$ cat src/rtl/grf_wr_arbiter_if.sv
// Bundle of the WB request, MD result handshake and GRF write-port signals
// around grf_wr_arbiter. slave is the arbiter's view, master the environment's.
interface grf_wr_arbiter_if;
   logic        wb_we;
   logic [4:0]  wb_a3;
   logic [31:0] wb_wd;
   logic [31:0] wb_pc;
   logic        wb_stall;

   logic        md_valid;
   logic [4:0]  md_a3;
   logic [31:0] md_wd;
   logic [31:0] md_pc;
   logic        md_ready;

   logic        grf_we;
   logic [4:0]  grf_a3;
   logic [31:0] grf_wd;
   logic [31:0] grf_pc;
   logic        md_pending;

   modport slave (
      input  wb_we, wb_a3, wb_wd, wb_pc,
      input  md_valid, md_a3, md_wd, md_pc,
      output wb_stall, md_ready,
      output grf_we, grf_a3, grf_wd, grf_pc, md_pending
   );

   modport master (
      output wb_we, wb_a3, wb_wd, wb_pc,
      output md_valid, md_a3, md_wd, md_pc,
      input  wb_stall, md_ready,
      input  grf_we, grf_a3, grf_wd, grf_pc, md_pending
   );
endinterface

$ cat src/rtl/grf_wr_arbiter.sv
// Shares the GRF write port between WB (priority) and a 2-entry MD result FIFO.
// Define GRF_ARB_STARVE_GUARD_EN to force an MD grant after STARVE_LIMIT WB wins.
module grf_wr_arbiter #(
   parameter int unsigned STARVE_LIMIT = 4
) (
   input logic               clk,
   input logic               reset,
   grf_wr_arbiter_if.slave   io_arb
);

   typedef struct packed {
      logic [4:0]  a3;
      logic [31:0] wd;
      logic [31:0] pc;
   } entry_t;

   typedef enum logic [1:0] {
      EMPTY = 2'd0,
      ONE   = 2'd1,
      FULL  = 2'd2
   } fill_e;

   fill_e  r_count;
   logic   r_wr_ptr;
   logic   r_rd_ptr;
   entry_t r_mem [2];

   logic   w_md_ready;
   logic   w_push;
   logic   w_wb_req;
   logic   w_force;
   logic   w_grant_wb;
   logic   w_grant_md;
   entry_t w_head;

   // md_ready looks only at registered fill level, so no md_* -> output path exists
   assign w_md_ready = (r_count != FULL) && !reset;
   assign w_push     = io_arb.md_valid && w_md_ready && (io_arb.md_a3 != 5'd0);
   assign w_wb_req   = io_arb.wb_we && (io_arb.wb_a3 != 5'd0);
   assign w_head     = r_mem[r_rd_ptr];

   assign w_grant_wb = !reset && w_wb_req && !w_force;
   assign w_grant_md = !reset && (r_count != EMPTY) && (w_force || !w_wb_req);

`ifdef GRF_ARB_STARVE_GUARD_EN
   logic [3:0] r_starve_cnt;

   assign w_force         = (r_count != EMPTY) && (r_starve_cnt == 4'(STARVE_LIMIT));
   assign io_arb.wb_stall = !reset && w_force && w_wb_req;

   always_ff @(posedge clk) begin
      if (reset) begin
         r_starve_cnt <= 4'd0;
      end else if ((r_count == EMPTY) || w_grant_md) begin
         r_starve_cnt <= 4'd0;
      end else if (w_grant_wb) begin
         r_starve_cnt <= r_starve_cnt + 4'd1;
      end
   end
`else
   assign w_force         = 1'b0;
   assign io_arb.wb_stall = 1'b0;
`endif

   // NOTE: state registers use non-blocking (<=) so every flop samples pre-edge values.
   always_ff @(posedge clk) begin
      if (reset) begin
         r_count  <= EMPTY;
         r_wr_ptr <= 1'b0;
         r_rd_ptr <= 1'b0;
      end else begin
         if (w_push)     r_wr_ptr <= ~r_wr_ptr;
         if (w_grant_md) r_rd_ptr <= ~r_rd_ptr;
         case ({w_push, w_grant_md})
            2'b10:   r_count <= (r_count == EMPTY) ? ONE : FULL;
            2'b01:   r_count <= (r_count == FULL) ? ONE : EMPTY;
            default: r_count <= r_count;
         endcase
      end
   end

   // NOTE: storage has no reset; count/pointers alone decide which entries are live.
   always_ff @(posedge clk) begin
      if (w_push) begin
         r_mem[r_wr_ptr] <= '{a3: io_arb.md_a3, wd: io_arb.md_wd, pc: io_arb.md_pc};
      end
   end

   // NOTE: every output gets a default first so the mux cannot infer a latch.
   always_comb begin
      io_arb.grf_we = 1'b0;
      io_arb.grf_a3 = 5'd0;
      io_arb.grf_wd = 32'd0;
      io_arb.grf_pc = 32'd0;
      if (w_grant_wb) begin
         io_arb.grf_we = 1'b1;
         io_arb.grf_a3 = io_arb.wb_a3;
         io_arb.grf_wd = io_arb.wb_wd;
         io_arb.grf_pc = io_arb.wb_pc;
      end else if (w_grant_md) begin
         io_arb.grf_we = 1'b1;
         io_arb.grf_a3 = w_head.a3;
         io_arb.grf_wd = w_head.wd;
         io_arb.grf_pc = w_head.pc;
      end
   end

   assign io_arb.md_ready   = w_md_ready;
   assign io_arb.md_pending = (r_count != EMPTY);

endmodule

$ cat src/flat_wrapper.sv
// flat-port wrapper written by rule: the top's interface ports become plain ports
module grf_wr_arbiter_flat 
#(
   parameter int unsigned STARVE_LIMIT = 4
)
  (clk, reset, io_arb_wb_we, io_arb_wb_a3, io_arb_wb_wd, io_arb_wb_pc, io_arb_md_valid, io_arb_md_a3, io_arb_md_wd, io_arb_md_pc, io_arb_wb_stall, io_arb_md_ready, io_arb_grf_we, io_arb_grf_a3, io_arb_grf_wd, io_arb_grf_pc, io_arb_md_pending);
  grf_wr_arbiter_if io_arb_i ();
  input logic clk;
  input logic reset;
  input wire logic [$bits(io_arb_i.wb_we)-1:0] io_arb_wb_we;
  input wire logic [$bits(io_arb_i.wb_a3)-1:0] io_arb_wb_a3;
  input wire logic [$bits(io_arb_i.wb_wd)-1:0] io_arb_wb_wd;
  input wire logic [$bits(io_arb_i.wb_pc)-1:0] io_arb_wb_pc;
  input wire logic [$bits(io_arb_i.md_valid)-1:0] io_arb_md_valid;
  input wire logic [$bits(io_arb_i.md_a3)-1:0] io_arb_md_a3;
  input wire logic [$bits(io_arb_i.md_wd)-1:0] io_arb_md_wd;
  input wire logic [$bits(io_arb_i.md_pc)-1:0] io_arb_md_pc;
  output wire logic [$bits(io_arb_i.wb_stall)-1:0] io_arb_wb_stall;
  output wire logic [$bits(io_arb_i.md_ready)-1:0] io_arb_md_ready;
  output wire logic [$bits(io_arb_i.grf_we)-1:0] io_arb_grf_we;
  output wire logic [$bits(io_arb_i.grf_a3)-1:0] io_arb_grf_a3;
  output wire logic [$bits(io_arb_i.grf_wd)-1:0] io_arb_grf_wd;
  output wire logic [$bits(io_arb_i.grf_pc)-1:0] io_arb_grf_pc;
  output wire logic [$bits(io_arb_i.md_pending)-1:0] io_arb_md_pending;
  assign io_arb_i.wb_we = io_arb_wb_we;
  assign io_arb_i.wb_a3 = io_arb_wb_a3;
  assign io_arb_i.wb_wd = io_arb_wb_wd;
  assign io_arb_i.wb_pc = io_arb_wb_pc;
  assign io_arb_i.md_valid = io_arb_md_valid;
  assign io_arb_i.md_a3 = io_arb_md_a3;
  assign io_arb_i.md_wd = io_arb_md_wd;
  assign io_arb_i.md_pc = io_arb_md_pc;
  assign io_arb_wb_stall = io_arb_i.wb_stall;
  assign io_arb_md_ready = io_arb_i.md_ready;
  assign io_arb_grf_we = io_arb_i.grf_we;
  assign io_arb_grf_a3 = io_arb_i.grf_a3;
  assign io_arb_grf_wd = io_arb_i.grf_wd;
  assign io_arb_grf_pc = io_arb_i.grf_pc;
  assign io_arb_md_pending = io_arb_i.md_pending;
  grf_wr_arbiter #(.STARVE_LIMIT(STARVE_LIMIT)) u_core (.clk(clk), .reset(reset), .io_arb(io_arb_i));
endmodule
$ cat config.mk
export PLATFORM = asap7
export DESIGN_NAME = grf_wr_arbiter_flat
export DESIGN_NICKNAME = d
export VERILOG_FILES = /design/src/rtl/grf_wr_arbiter_if.sv /design/src/rtl/grf_wr_arbiter.sv /design/src/flat_wrapper.sv
export SDC_FILE = /design/constraint.sdc
export NUM_CORES = 1
export LEC_CHECK = 0
export ABC_AREA = 1
export BUFFER_PORTS_ARGS = -buffer_cell BUFx2_ASAP7_75t_R
export CORE_ASPECT_RATIO = 0.75
export CORE_UTILIZATION = 30
export CORNER = BC
export CTS_CLUSTER_DIAMETER = 40
export DETAILED_ROUTE_END_ITERATION = 10
export SLEW_MARGIN = 15
export SYNTH_ARGS = -nofsm -noshare
export SYNTH_HDL_FRONTEND = slang
export SYNTH_SLANG_ARGS = --single-unit
$ cat constraint.sdc
# times in ps, capacitances in fF
create_clock -name clk -period 290 [get_ports clk]
set_input_delay 29 -clock clk [delete_from_list [all_inputs] [get_ports clk]]
set_output_delay 29 -clock clk [all_outputs]
set_load 0.5 [all_outputs]
-- Word level (Yosys, flattened, before mapping)
Memories as Yosys holds them, arrays and structs flattened. A register that Yosys moved wholly into a read port is not among the register bits.
Cells that the tools add are included.
- register bits: 4
- bits in writable memories: 138
- bits of input ports: 142
- memories kept: 1
- equal/unequal tests: 4
- mux-type cells: 15
- bitwise operators: 2
- reduce and logical (&&, ||, !) cells: 14
- memories (memory ; words ; width ; read ports ; clocked after memory_dff ; write ports ; RTL line ; text):
    u_core.r_mem ; 2 ; 69 ; 1 ; 1 ; 1 ; grf_wr_arbiter.sv:26 ; entry_t r_mem [2];
- operator list (operator ; number):
    2-to-1 mux 32 bit ; 4
    2-to-1 mux 5 bit ; 2
    nonzero test 5 bit ; 2
    logical AND 1 bit ; 7
    2-to-1 mux 1 bit ; 7
    == test 2 bit (second input constant) ; 2
    one-hot mux 2 bit (2 select lines) ; 1
    nonzero test 2 bit ; 2
    == test 2 x 1 -> 1 bit (second input constant) ; 1
    logical NOT 1 bit ; 2
    logical NOT 2 bit ; 1
    2-to-1 mux 2 bit ; 1
    inequality test 2 bit (second input constant) ; 1
    inverter 1 bit ; 2

-- Logic depth before layout (Yosys ltp)
Gate-level depths: netlist of run 1.
- depth in word-level cells: 6
- gate-level depth with buffers: 8
- depth with buffers taken out: 7

-- Worst setup path before layout of run 1
Ideal clock, no wire load.
- kind: register to register
- start: reg u_core.r_count[0]
- end: mem u_core.r_mem[0][25] in the netlist's numbering
- arrival: 167.5 ps
- data required time: 274.8 ps
- slack: 107.3 ps
- stages on the path, launching flop included: 8
- period minus slack after synthesis: 182.7 ps
- cell sequence: DFFHQNx1 -> AOI211x1 -> NAND2x2 -> NOR2x2 -> BUFx12f -> BUFx6f -> NOR2x1 -> AO21x1
- cells in the longest elaborated chain, start to end: 6
- RTL lines (item ; RTL line ; text):
    start, declared ; grf_wr_arbiter.sv:23 ; fill_e r_count;
    start signal, assigned ; grf_wr_arbiter.sv:75 ; 2'b10: r_count <= (r_count == EMPTY) ? ONE : FULL;
    start signal, assigned ; grf_wr_arbiter.sv:76 ; 2'b01: r_count <= (r_count == FULL) ? ONE : EMPTY;
    start signal, assigned ; grf_wr_arbiter.sv:77 ; default: r_count <= r_count;
    inequality test 2 bit ; grf_wr_arbiter.sv:37 ; assign w_md_ready = (r_count != FULL) && !reset;
    logical AND 1 bit ; grf_wr_arbiter.sv:37 ;
    logical AND 1 bit (2 in series) ; grf_wr_arbiter.sv:38 ; assign w_push = io_arb.md_valid && w_md_ready && (io_arb.md_a3 != 5'd0);
    2-to-1 mux 1 bit ; grf_wr_arbiter.sv:84 ; if (w_push) begin
    2-to-1 mux 1 bit (implied by the code) ; grf_wr_arbiter.sv:85 ; r_mem[r_wr_ptr] <= '{a3: io_arb.md_a3, wd: io_arb.md_wd, pc: io_arb.md_pc};
    end, declared ; grf_wr_arbiter.sv:26 ;
No other way between the ends.

==> metrics, run 1 <==
RSZ-0062 raised after global routing false; slowest CP cell DFFHQNx3; # rows 58; GPL Wtd Cong about 0.54; TritonCTS clock tree done; TritonRoute pass-1 iters 3; Synth Flop Type DFFHQNx1; max-cap check violation count 0; area grow syn2layout 30.0%; Pwr Total between 2 and 3 mW; Peak VDD IR about 6 mV; routed len/inst roughly 1.7 um; largest net degree at the start of global routing 73; area fraction in compound gates after synthesis 0.280; Worst R2R End u_core.r_mem[1][52]$_DFFE_PP_; Buffers on Ports approximately 210; Hold Path Class input pin to register; Mapped Cells around 790; total CTS buffers 17; CP Cell Sequence BUFx3 -> NOR2x1 -> AO21x1 -> AO22x1 -> BUFx2; share of cells above drive strength 1 0.367; number of global-route vias before repair ~7,200; post-layout min period 277 ps; Seq/Total Area, Yosys 0.415; Antenna diodes 0; largest cells by area after synthesis DFFHQNx1 42%, NOR2x1 19%, AO21x1 18%; Setup Viol. Count Final 0; Worst Skew 2.79 ps; status completed; FMAX 3610 MHz; Placed Cells ~1,100; synthesized net count around 930; final wirelength about 2200 um; Nets ~1,300; Synth Cell Area between 100 and 150 um^2; CP Data Arrival Time between 200 and 250 ps; Core Box Area 330 um^2; Initial Util 0.305; main combinational cell family by area after synthesis compound AO/OA/AOI/OAI gates; Final HPWL DP between 1500 and 2000 um; clk sinks between 100 and 150; die height 17.8 um; post-CTS resize count 0; post-synth top area share 0.415; Synth warnings 1; Worst Tran Pin Value about 150 ps; fin cells around 1,200; Final Slew Violations 0; Final Hold Viols 0; relative slew slack 0.547; Clock transition at path regs 11 ps; CP endpoint kind output pin; post-place setup slack ~60 ps; CTS root buf BUFx4; final setup margin 12.9 ps; CP Class register to output pin; fin crit share 0.956; crit path capture io_arb_grf_wd[26]; flop2flop setup slack around 64 ps; WL M4 roughly 190 um; Finished Core Util 0.396; All-Layer GR Usage 0.0639; simple-gate share of the synthesized area 0.201; fin area approximately 130 um^2; worst r2r src u_core.r_count[0]$_SDFFE_PP0P_; Setup TNS Final 0 ps; Worst Path Max Fanout 27; post-synth top area cell DFFHQNx1; R2R depth 6; DRC viols 0; syn avg cell area approximately 0.13 um^2; Leak Pwr between 70 and 80 nW; M3 routed WL roughly 900 um; Detail Route Antenna Nets 0; grt ovf 0; type of origin of the critical path register; XOR/XNOR share of the synthesized area 0.00319; insertion delay to the later sink of the worst-skew pair between 60 and 70 ps; FFs w/ async S/R, synth 0; CP Data Required Time 261 ps; distinct cell type count after synthesis 22; pwr/cell area a little over 20,000 nW/um^2; die area between 400 and 500 um^2; vias per cell about 6.0; clock buffer depth 2; Adder-Cell Fraction of Synth Area 0; DRT M2 WL around 970 um; # H-tree levels 4; Cell Area, Placed 115 um^2; DRT iter0 DRCs around 150; via count roughly 7,500; first-pass GRT wire length about 3400 um; Top Ports between 200 and 250; post-synthesis register bit count between 100 and 150; Largest stage delay, worst path 81 ps; die width approximately 23 um; Min Hold Slack 4.53 ps
worst min path at each step:
stage | startpoint | endpoint | depth (start not counted)
floorplan | io_arb_md_pc[0] | u_core.r_mem[0][0]$_DFFE_PP_ | 1
global placement | io_arb_md_pc[8] | u_core.r_mem[0][8]$_DFFE_PP_ | 2
detailed placement | io_arb_md_pc[19] | u_core.r_mem[0][19]$_DFFE_PP_ | 2
CTS | io_arb_md_wd[17] | u_core.r_mem[1][49]$_DFFE_PP_ | 4
global route | io_arb_md_wd[12] | u_core.r_mem[0][44]$_DFFE_PP_ | 4
finish | io_arb_md_wd[5] | u_core.r_mem[0][37]$_DFFE_PP_ | 4
repair_timing:
item	CTS	global route
hold endpoints to repair	143	5
setup endpoints to repair	53	0
hold buffers	140	3
setup buffers	1	0
critical path: cells and delay by family (launching register included):
| kind | cells | cell delay [ps] |
|---|---|---|
| simple gates | 1 | 11 |
| buf+inv | 2 | 48 |
| compound gates | 2 | 35 |
| flops | 1 | 81 |
final cells by class:
class                           instances  area (um^2)
Clock buffer                           28         5.23
Inverter                               74         3.25
Sequential cell                       143         41.7
Multi-Input combinational cell        512         48.6
Timing Repair Buffer                  373         28.1
Fill cell                            1697          199
Tap cell                              116         3.38
Tie cell                                1       0.0437
Clock inverter                          2        0.146
routing by layer:
metal,track usage,part of all wire
M7,0,0
M6,0,0
M5,0.0239,0.052
M4,0.0285,0.085
M3,0.111,0.42
M2,0.152,0.45
logic make-up after synthesis:
| family | after synthesis |
|---|---|
| and+or+nand+nor | 227 |
| buffers and inverters | 135 |
| AOI/OAI and AO/OA | 283 |
| DFF | 143 |
| xor gates and xnor gates | 2 |
| other | 1 |
synth_stat cells, types with 2 or more instances:
library cell and count:
AO21x1 205, NAND3x1 2, BUFx4f 2, BUFx6f 3, NOR2x2 2, BUFx12f 10, DFFHQNx1 143, XOR2x2 2
AOI21x1 7, INVx1 73, BUFx2 33, NAND2x1 2, AND2x2 6, AO22x1 69, NOR2x1 213, BUFx3 13
state kept, by name, indices dropped and copies added, names as in the netlist, named ones only:
signal	cells
u_core.r_rd_ptr	1
u_core.r_wr_ptr	1
u_core.r_count	2
u_core.r_mem	138
report_power, final:
group | switching, mW | total, mW | internal, mW
clock | 0.290 | 0.783 | 0.494
sequential | 0.156 | 1.22 | 1.06
combinational | 0.248 | 0.639 | 0.391
cells in the final DEF, fill, tap and decap left out, types with 2 or more instances in the layout:
cell type,netlist,routed
BUFx2,33,360
NOR2x1,213,213
AO21x1,205,205
DFFHQNx1,143,142
INVx1,73,73
AO22x1,69,69
BUFx10,0,16
BUFx6f,3,12
AOI21x1,7,7
AND2x2,6,6
BUFx3,13,5
BUFx4f,2,4
NAND3x1,2,2
NAND2x1,2,2
NOR2x2,2,2
XOR2x2,2,2
INVx3,0,2
BUFx24,0,2
Power figures use the tool's default switching activity.
==> inputs of run 2 (changes only) <==
Settings changed: ABC_AREA 1 to 0.
==> run 2 against run 1 <==
Net effect:
- wire length increased by 29%
- final cell count rose by 0.80%
- sequential share of layout area fell by 0.55 points
- worst setup slack got worse by 1.0 ps
- critical endpoint is now io_arb_grf_wd[21]
- largest cell class unchanged
==> metrics, run 2 <==
status completed (unchanged); clock buffer depth 2 (unchanged); largest net degree at the start of global routing 81 (was 73); Post-synth top cells 210 x AO21x1, 143 x DFFHQNx1, 142 x INVx1 (was 213 x NOR2x1, 205 x AO21x1, 143 x DFFHQNx1); post-synth top area share 0.399 (was 0.415); fin area 133 um^2 (was 131 um^2); total CTS buffers 17 (unchanged); CP Data Arrival Time 249 ps (was 248 ps); slowest CP cell DFFHQNx1 (was DFFHQNx3); Worst R2R End u_core.r_mem[1][51]$_DFFE_PP_ (was u_core.r_mem[1][52]$_DFFE_PP_); area grow syn2layout 27.1% (was 30.0%); Antenna diodes 0 (unchanged); Top Ports 215 (unchanged); post-place setup slack 61.7 ps (was 60.0 ps); TritonRoute pass-1 iters 4 (was 3); Final Slew Violations 0 (unchanged); final wirelength 2800 um (was 2170 um); Worst Tran Pin Value 141 ps (was 145 ps); final setup margin 11.9 ps (was 12.9 ps); insertion delay to the later sink of the worst-skew pair 59 ps (was 62 ps); worst r2r src u_core.r_count[0]$_SDFFE_PP0P_ (unchanged); CP Data Required Time 261 ps (about the same); CP Cell Sequence AO21x1 -> AOI21x1 -> BUFx6f -> OA211x2 -> AO21x1 -> BUFx2 (was BUFx3 -> NOR2x1 -> AO21x1 -> AO22x1 -> BUFx2); Peak VDD IR 5.92 mV (was 6.17 mV); die width 23.6 um (was 23.1 um); dominant cell by count in the synthesized netlist AO21x1 (was NOR2x1); GPL Wtd Cong 0.536 (was 0.538); Initial Util 0.305 (about the same); Synth Cell Area 105 um^2 (was 100 um^2); distinct cell type count after synthesis 25 (was 22); type of origin of the critical path register (unchanged); Setup Viol. Count Final 0 (unchanged); RSZ-0062 raised after global routing false (unchanged); Synth warnings 1 (unchanged); share of cells above drive strength 1 0.372 (was 0.367); Hold Path Class input pin to register (unchanged); CTS root buf BUFx8 (was BUFx4); routed len/inst 2.22 um (was 1.73 um); DRC viols 0 (unchanged); R2R depth 5 (was 6); clk sinks 143 (unchanged); Final HPWL DP 1810 um (was 1530 um); synthesized net count 1,031 (was 933); Worst Skew 4.44 ps (was 2.79 ps); Buffers on Ports 213 (unchanged); Leak Pwr 84.8 nW (was 73.4 nW); Critical Path Start u_core.r_count[0]$_SDFFE_PP0P_; instance count on the critical path 6 (was 5); FMAX 3600 MHz (was 3610 MHz); GR Util M3 0.146 (was 0.111); flop2flop setup slack 66 ps (was 64 ps); cell family with most CP delay compound AO/OA/AOI/OAI gates (was flip-flops); crit path buf inv count 2 (unchanged); relative slew slack 0.559 (was 0.547); Top reg by flops u_core.r_mem (unchanged); CP Class register to output pin (unchanged); Synth Flop Type DFFHQNx1 (unchanged); Final Hold Viols 0 (unchanged); Cell Area, Placed 119 um^2 (was 115 um^2); max FFs per register 138 (unchanged); Finished Core Util 0.388 (was 0.396); # rows 59 (was 58); Mapped Cells 889 (was 791); first-pass GRT wire length 4290 um (was 3430 um); pwr/cell area 21,200 nW/um^2 (was 20,300 nW/um^2); most frequent cells in the layout 287 x BUFx2, 210 x AO21x1, 141 x INVx1, 141 x DFFHQNx1, 135 x AND4x1 (was 360 x BUFx2, 213 x NOR2x1, 205 x AO21x1); Seq/Total Area, Yosys 0.399 (was 0.415); Largest stage delay, worst path 45 ps (was 81 ps); die area 428 um^2 (was 413 um^2); syn avg cell area 0.118 um^2 (was 0.127 um^2); via count 8,920 (was 7,546); fin crit share 0.959 (was 0.956); All-Layer GR Usage 0.0782 (was 0.0639); Largest regs u_core.r_mem (138), u_core.r_count (2) (unchanged); # H-tree levels 4 (unchanged); M2 Usage GRT 0.185 (was 0.152); TritonCTS clock tree done (unchanged); die height 18.2 um (was 17.8 um); number of global-route vias before repair 8,635 (was 7,227); post-synth top area cell DFFHQNx1 (unchanged); CP endpoint kind output pin (unchanged); largest cells by area after synthesis DFFHQNx1 40%, AO21x1 18%, AND4x1 13% (was DFFHQNx1 42%, NOR2x1 19%, AO21x1 18%); crit-path most repeated cell AO21x1; Nets 1,271 (was 1,264); DRT iter0 DRCs 216 (was 149); GR peak layer M2 (unchanged); leading cell type in the layout, fill and taps excluded BUFx2 (unchanged); vias per cell 7.08 (was 6.04); FFs w/ async S/R, synth 0 (unchanged); grt M4 use 0.0267 (was 0.0285); grt ovf 0 (unchanged); post-synthesis register bit count 143 (unchanged); crit path capture io_arb_grf_wd[21] (was io_arb_grf_wd[26]); Core Box Area 342 um^2 (was 330 um^2); post-layout min period 278 ps (was 277 ps); Worst Path Max Fanout 30 (was 27); Setup TNS Final 0 ps (unchanged); Detail Route Antenna Nets 0 (unchanged); max-cap check violation count 0 (unchanged); Clock transition at path regs 11 ps (about the same)
[run 2: cell count changes in the layout (fill, tap and decap cells not counted), sizes merged, moves of 2 or more]
cell	previous run	this run
NOR2	215	6
AND4	0	135
INV	76	147
AO22	69	0
OA211	0	66
NAND2	3	66
BUF	401	339
AND3	0	7
AO21	205	210
AO32	0	5
AOI21	7	3
AND2	6	3
OR5	0	3
XOR2	2	0
[run 2: what timing repair did]
action,4_1_cts,5_1_grt
endpoints found under the setup margin,5,33
gates cloned,0,1
setup buffers,0,2
hold buffers,72,0
hold endpoints to repair,139,0
pin swaps,1,4
gates resized for setup,1,6
[run 2: layer usage]
| layer | vias to the layer above | wire length, um |
|---|---|---|
| M1 | 3573 | - |
| M2 | 4652 | 1200 |
| M3 | 548 | 1210 |
| M4 | 147 | 245 |
| M5 | 0 | 147 |
| M6 | 0 | 0 |
| M7 | - | 0 |
[run 2: how the worst min path moves through the flow]
stage | start | endpoint | slack [ps] | cells past startpoint
after CTS | io_arb_md_wd[8] | u_core.r_mem[1][40]$_DFFE_PP_ | 2 | 4
after floorplan | u_core.r_mem[0][35]$_DFFE_PP_ | u_core.r_mem[0][35]$_DFFE_PP_ | 36 | 1
after global placement | u_core.r_mem[0][35]$_DFFE_PP_ | u_core.r_mem[0][35]$_DFFE_PP_ | 37 | 1
after global routing | io_arb_md_wd[8] | u_core.r_mem[1][40]$_DFFE_PP_ | 2 | 4
final | io_arb_md_pc[18] | u_core.r_mem[1][18]$_DFFE_PP_ | 4 | 4
after detailed placement | u_core.r_mem[0][35]$_DFFE_PP_ | u_core.r_mem[0][35]$_DFFE_PP_ | 37 | 1
[run 2: cells by family after synthesis]
logic type / Yosys count / share of synthesized area
AOI/OAI and AO/OA: 287 / 0.262
buffers and inverters: 234 / 0.126
and+or+nand+nor: 223 / 0.211
DFF: 143 / 0.399
xor gates and xnor gates: 1 / 0.00153
other: 1 / 0.000418
[run 2: cell type report]
| class | count | area [um^2] |
|---|---|---|
| Tie cell | 1 | 0.0437 |
| Clock inverter | 4 | 0.379 |
| Timing Repair Buffer | 312 | 23.9 |
| Clock buffer | 27 | 7.38 |
| Multi-Input combinational cell | 511 | 49.7 |
| Inverter | 143 | 6.28 |
| Sequential cell | 143 | 41.7 |
| Fill cell | 1713 | 210 |
| Tap cell | 118 | 3.44 |
[run 2: worst reg2reg max path: stages, from the launching register on]
cell and delay [ps]:
DFFHQNx1 45, INVx1 15, OA211x2 37, BUFx6f 33, AND4x1 72, AO21x1 16
[run 2: power breakdown]
group          leakage [nW]  switching (mW)  total (mW)  internal [mW]
logic                  54.5           0.278       0.588          0.309
clock network          7.61           0.361        1.09          0.728
registers              22.6          0.0868        1.14           1.05
[run 2: through the flow]
| stage | power (mW) | std cells | hold slack (ps) |
|---|---|---|---|
| floorplan | 1.59 | 889 | 35.5 |
| global placement | 1.71 | 1153 | 36.6 |
| detailed placement | 1.72 | 1153 | 36.5 |
| CTS | 2.83 | 1256 | 1.53 |
| global route | 2.90 | 1259 | 1.77 |
| finish | 2.81 | 1259 | 3.77 |
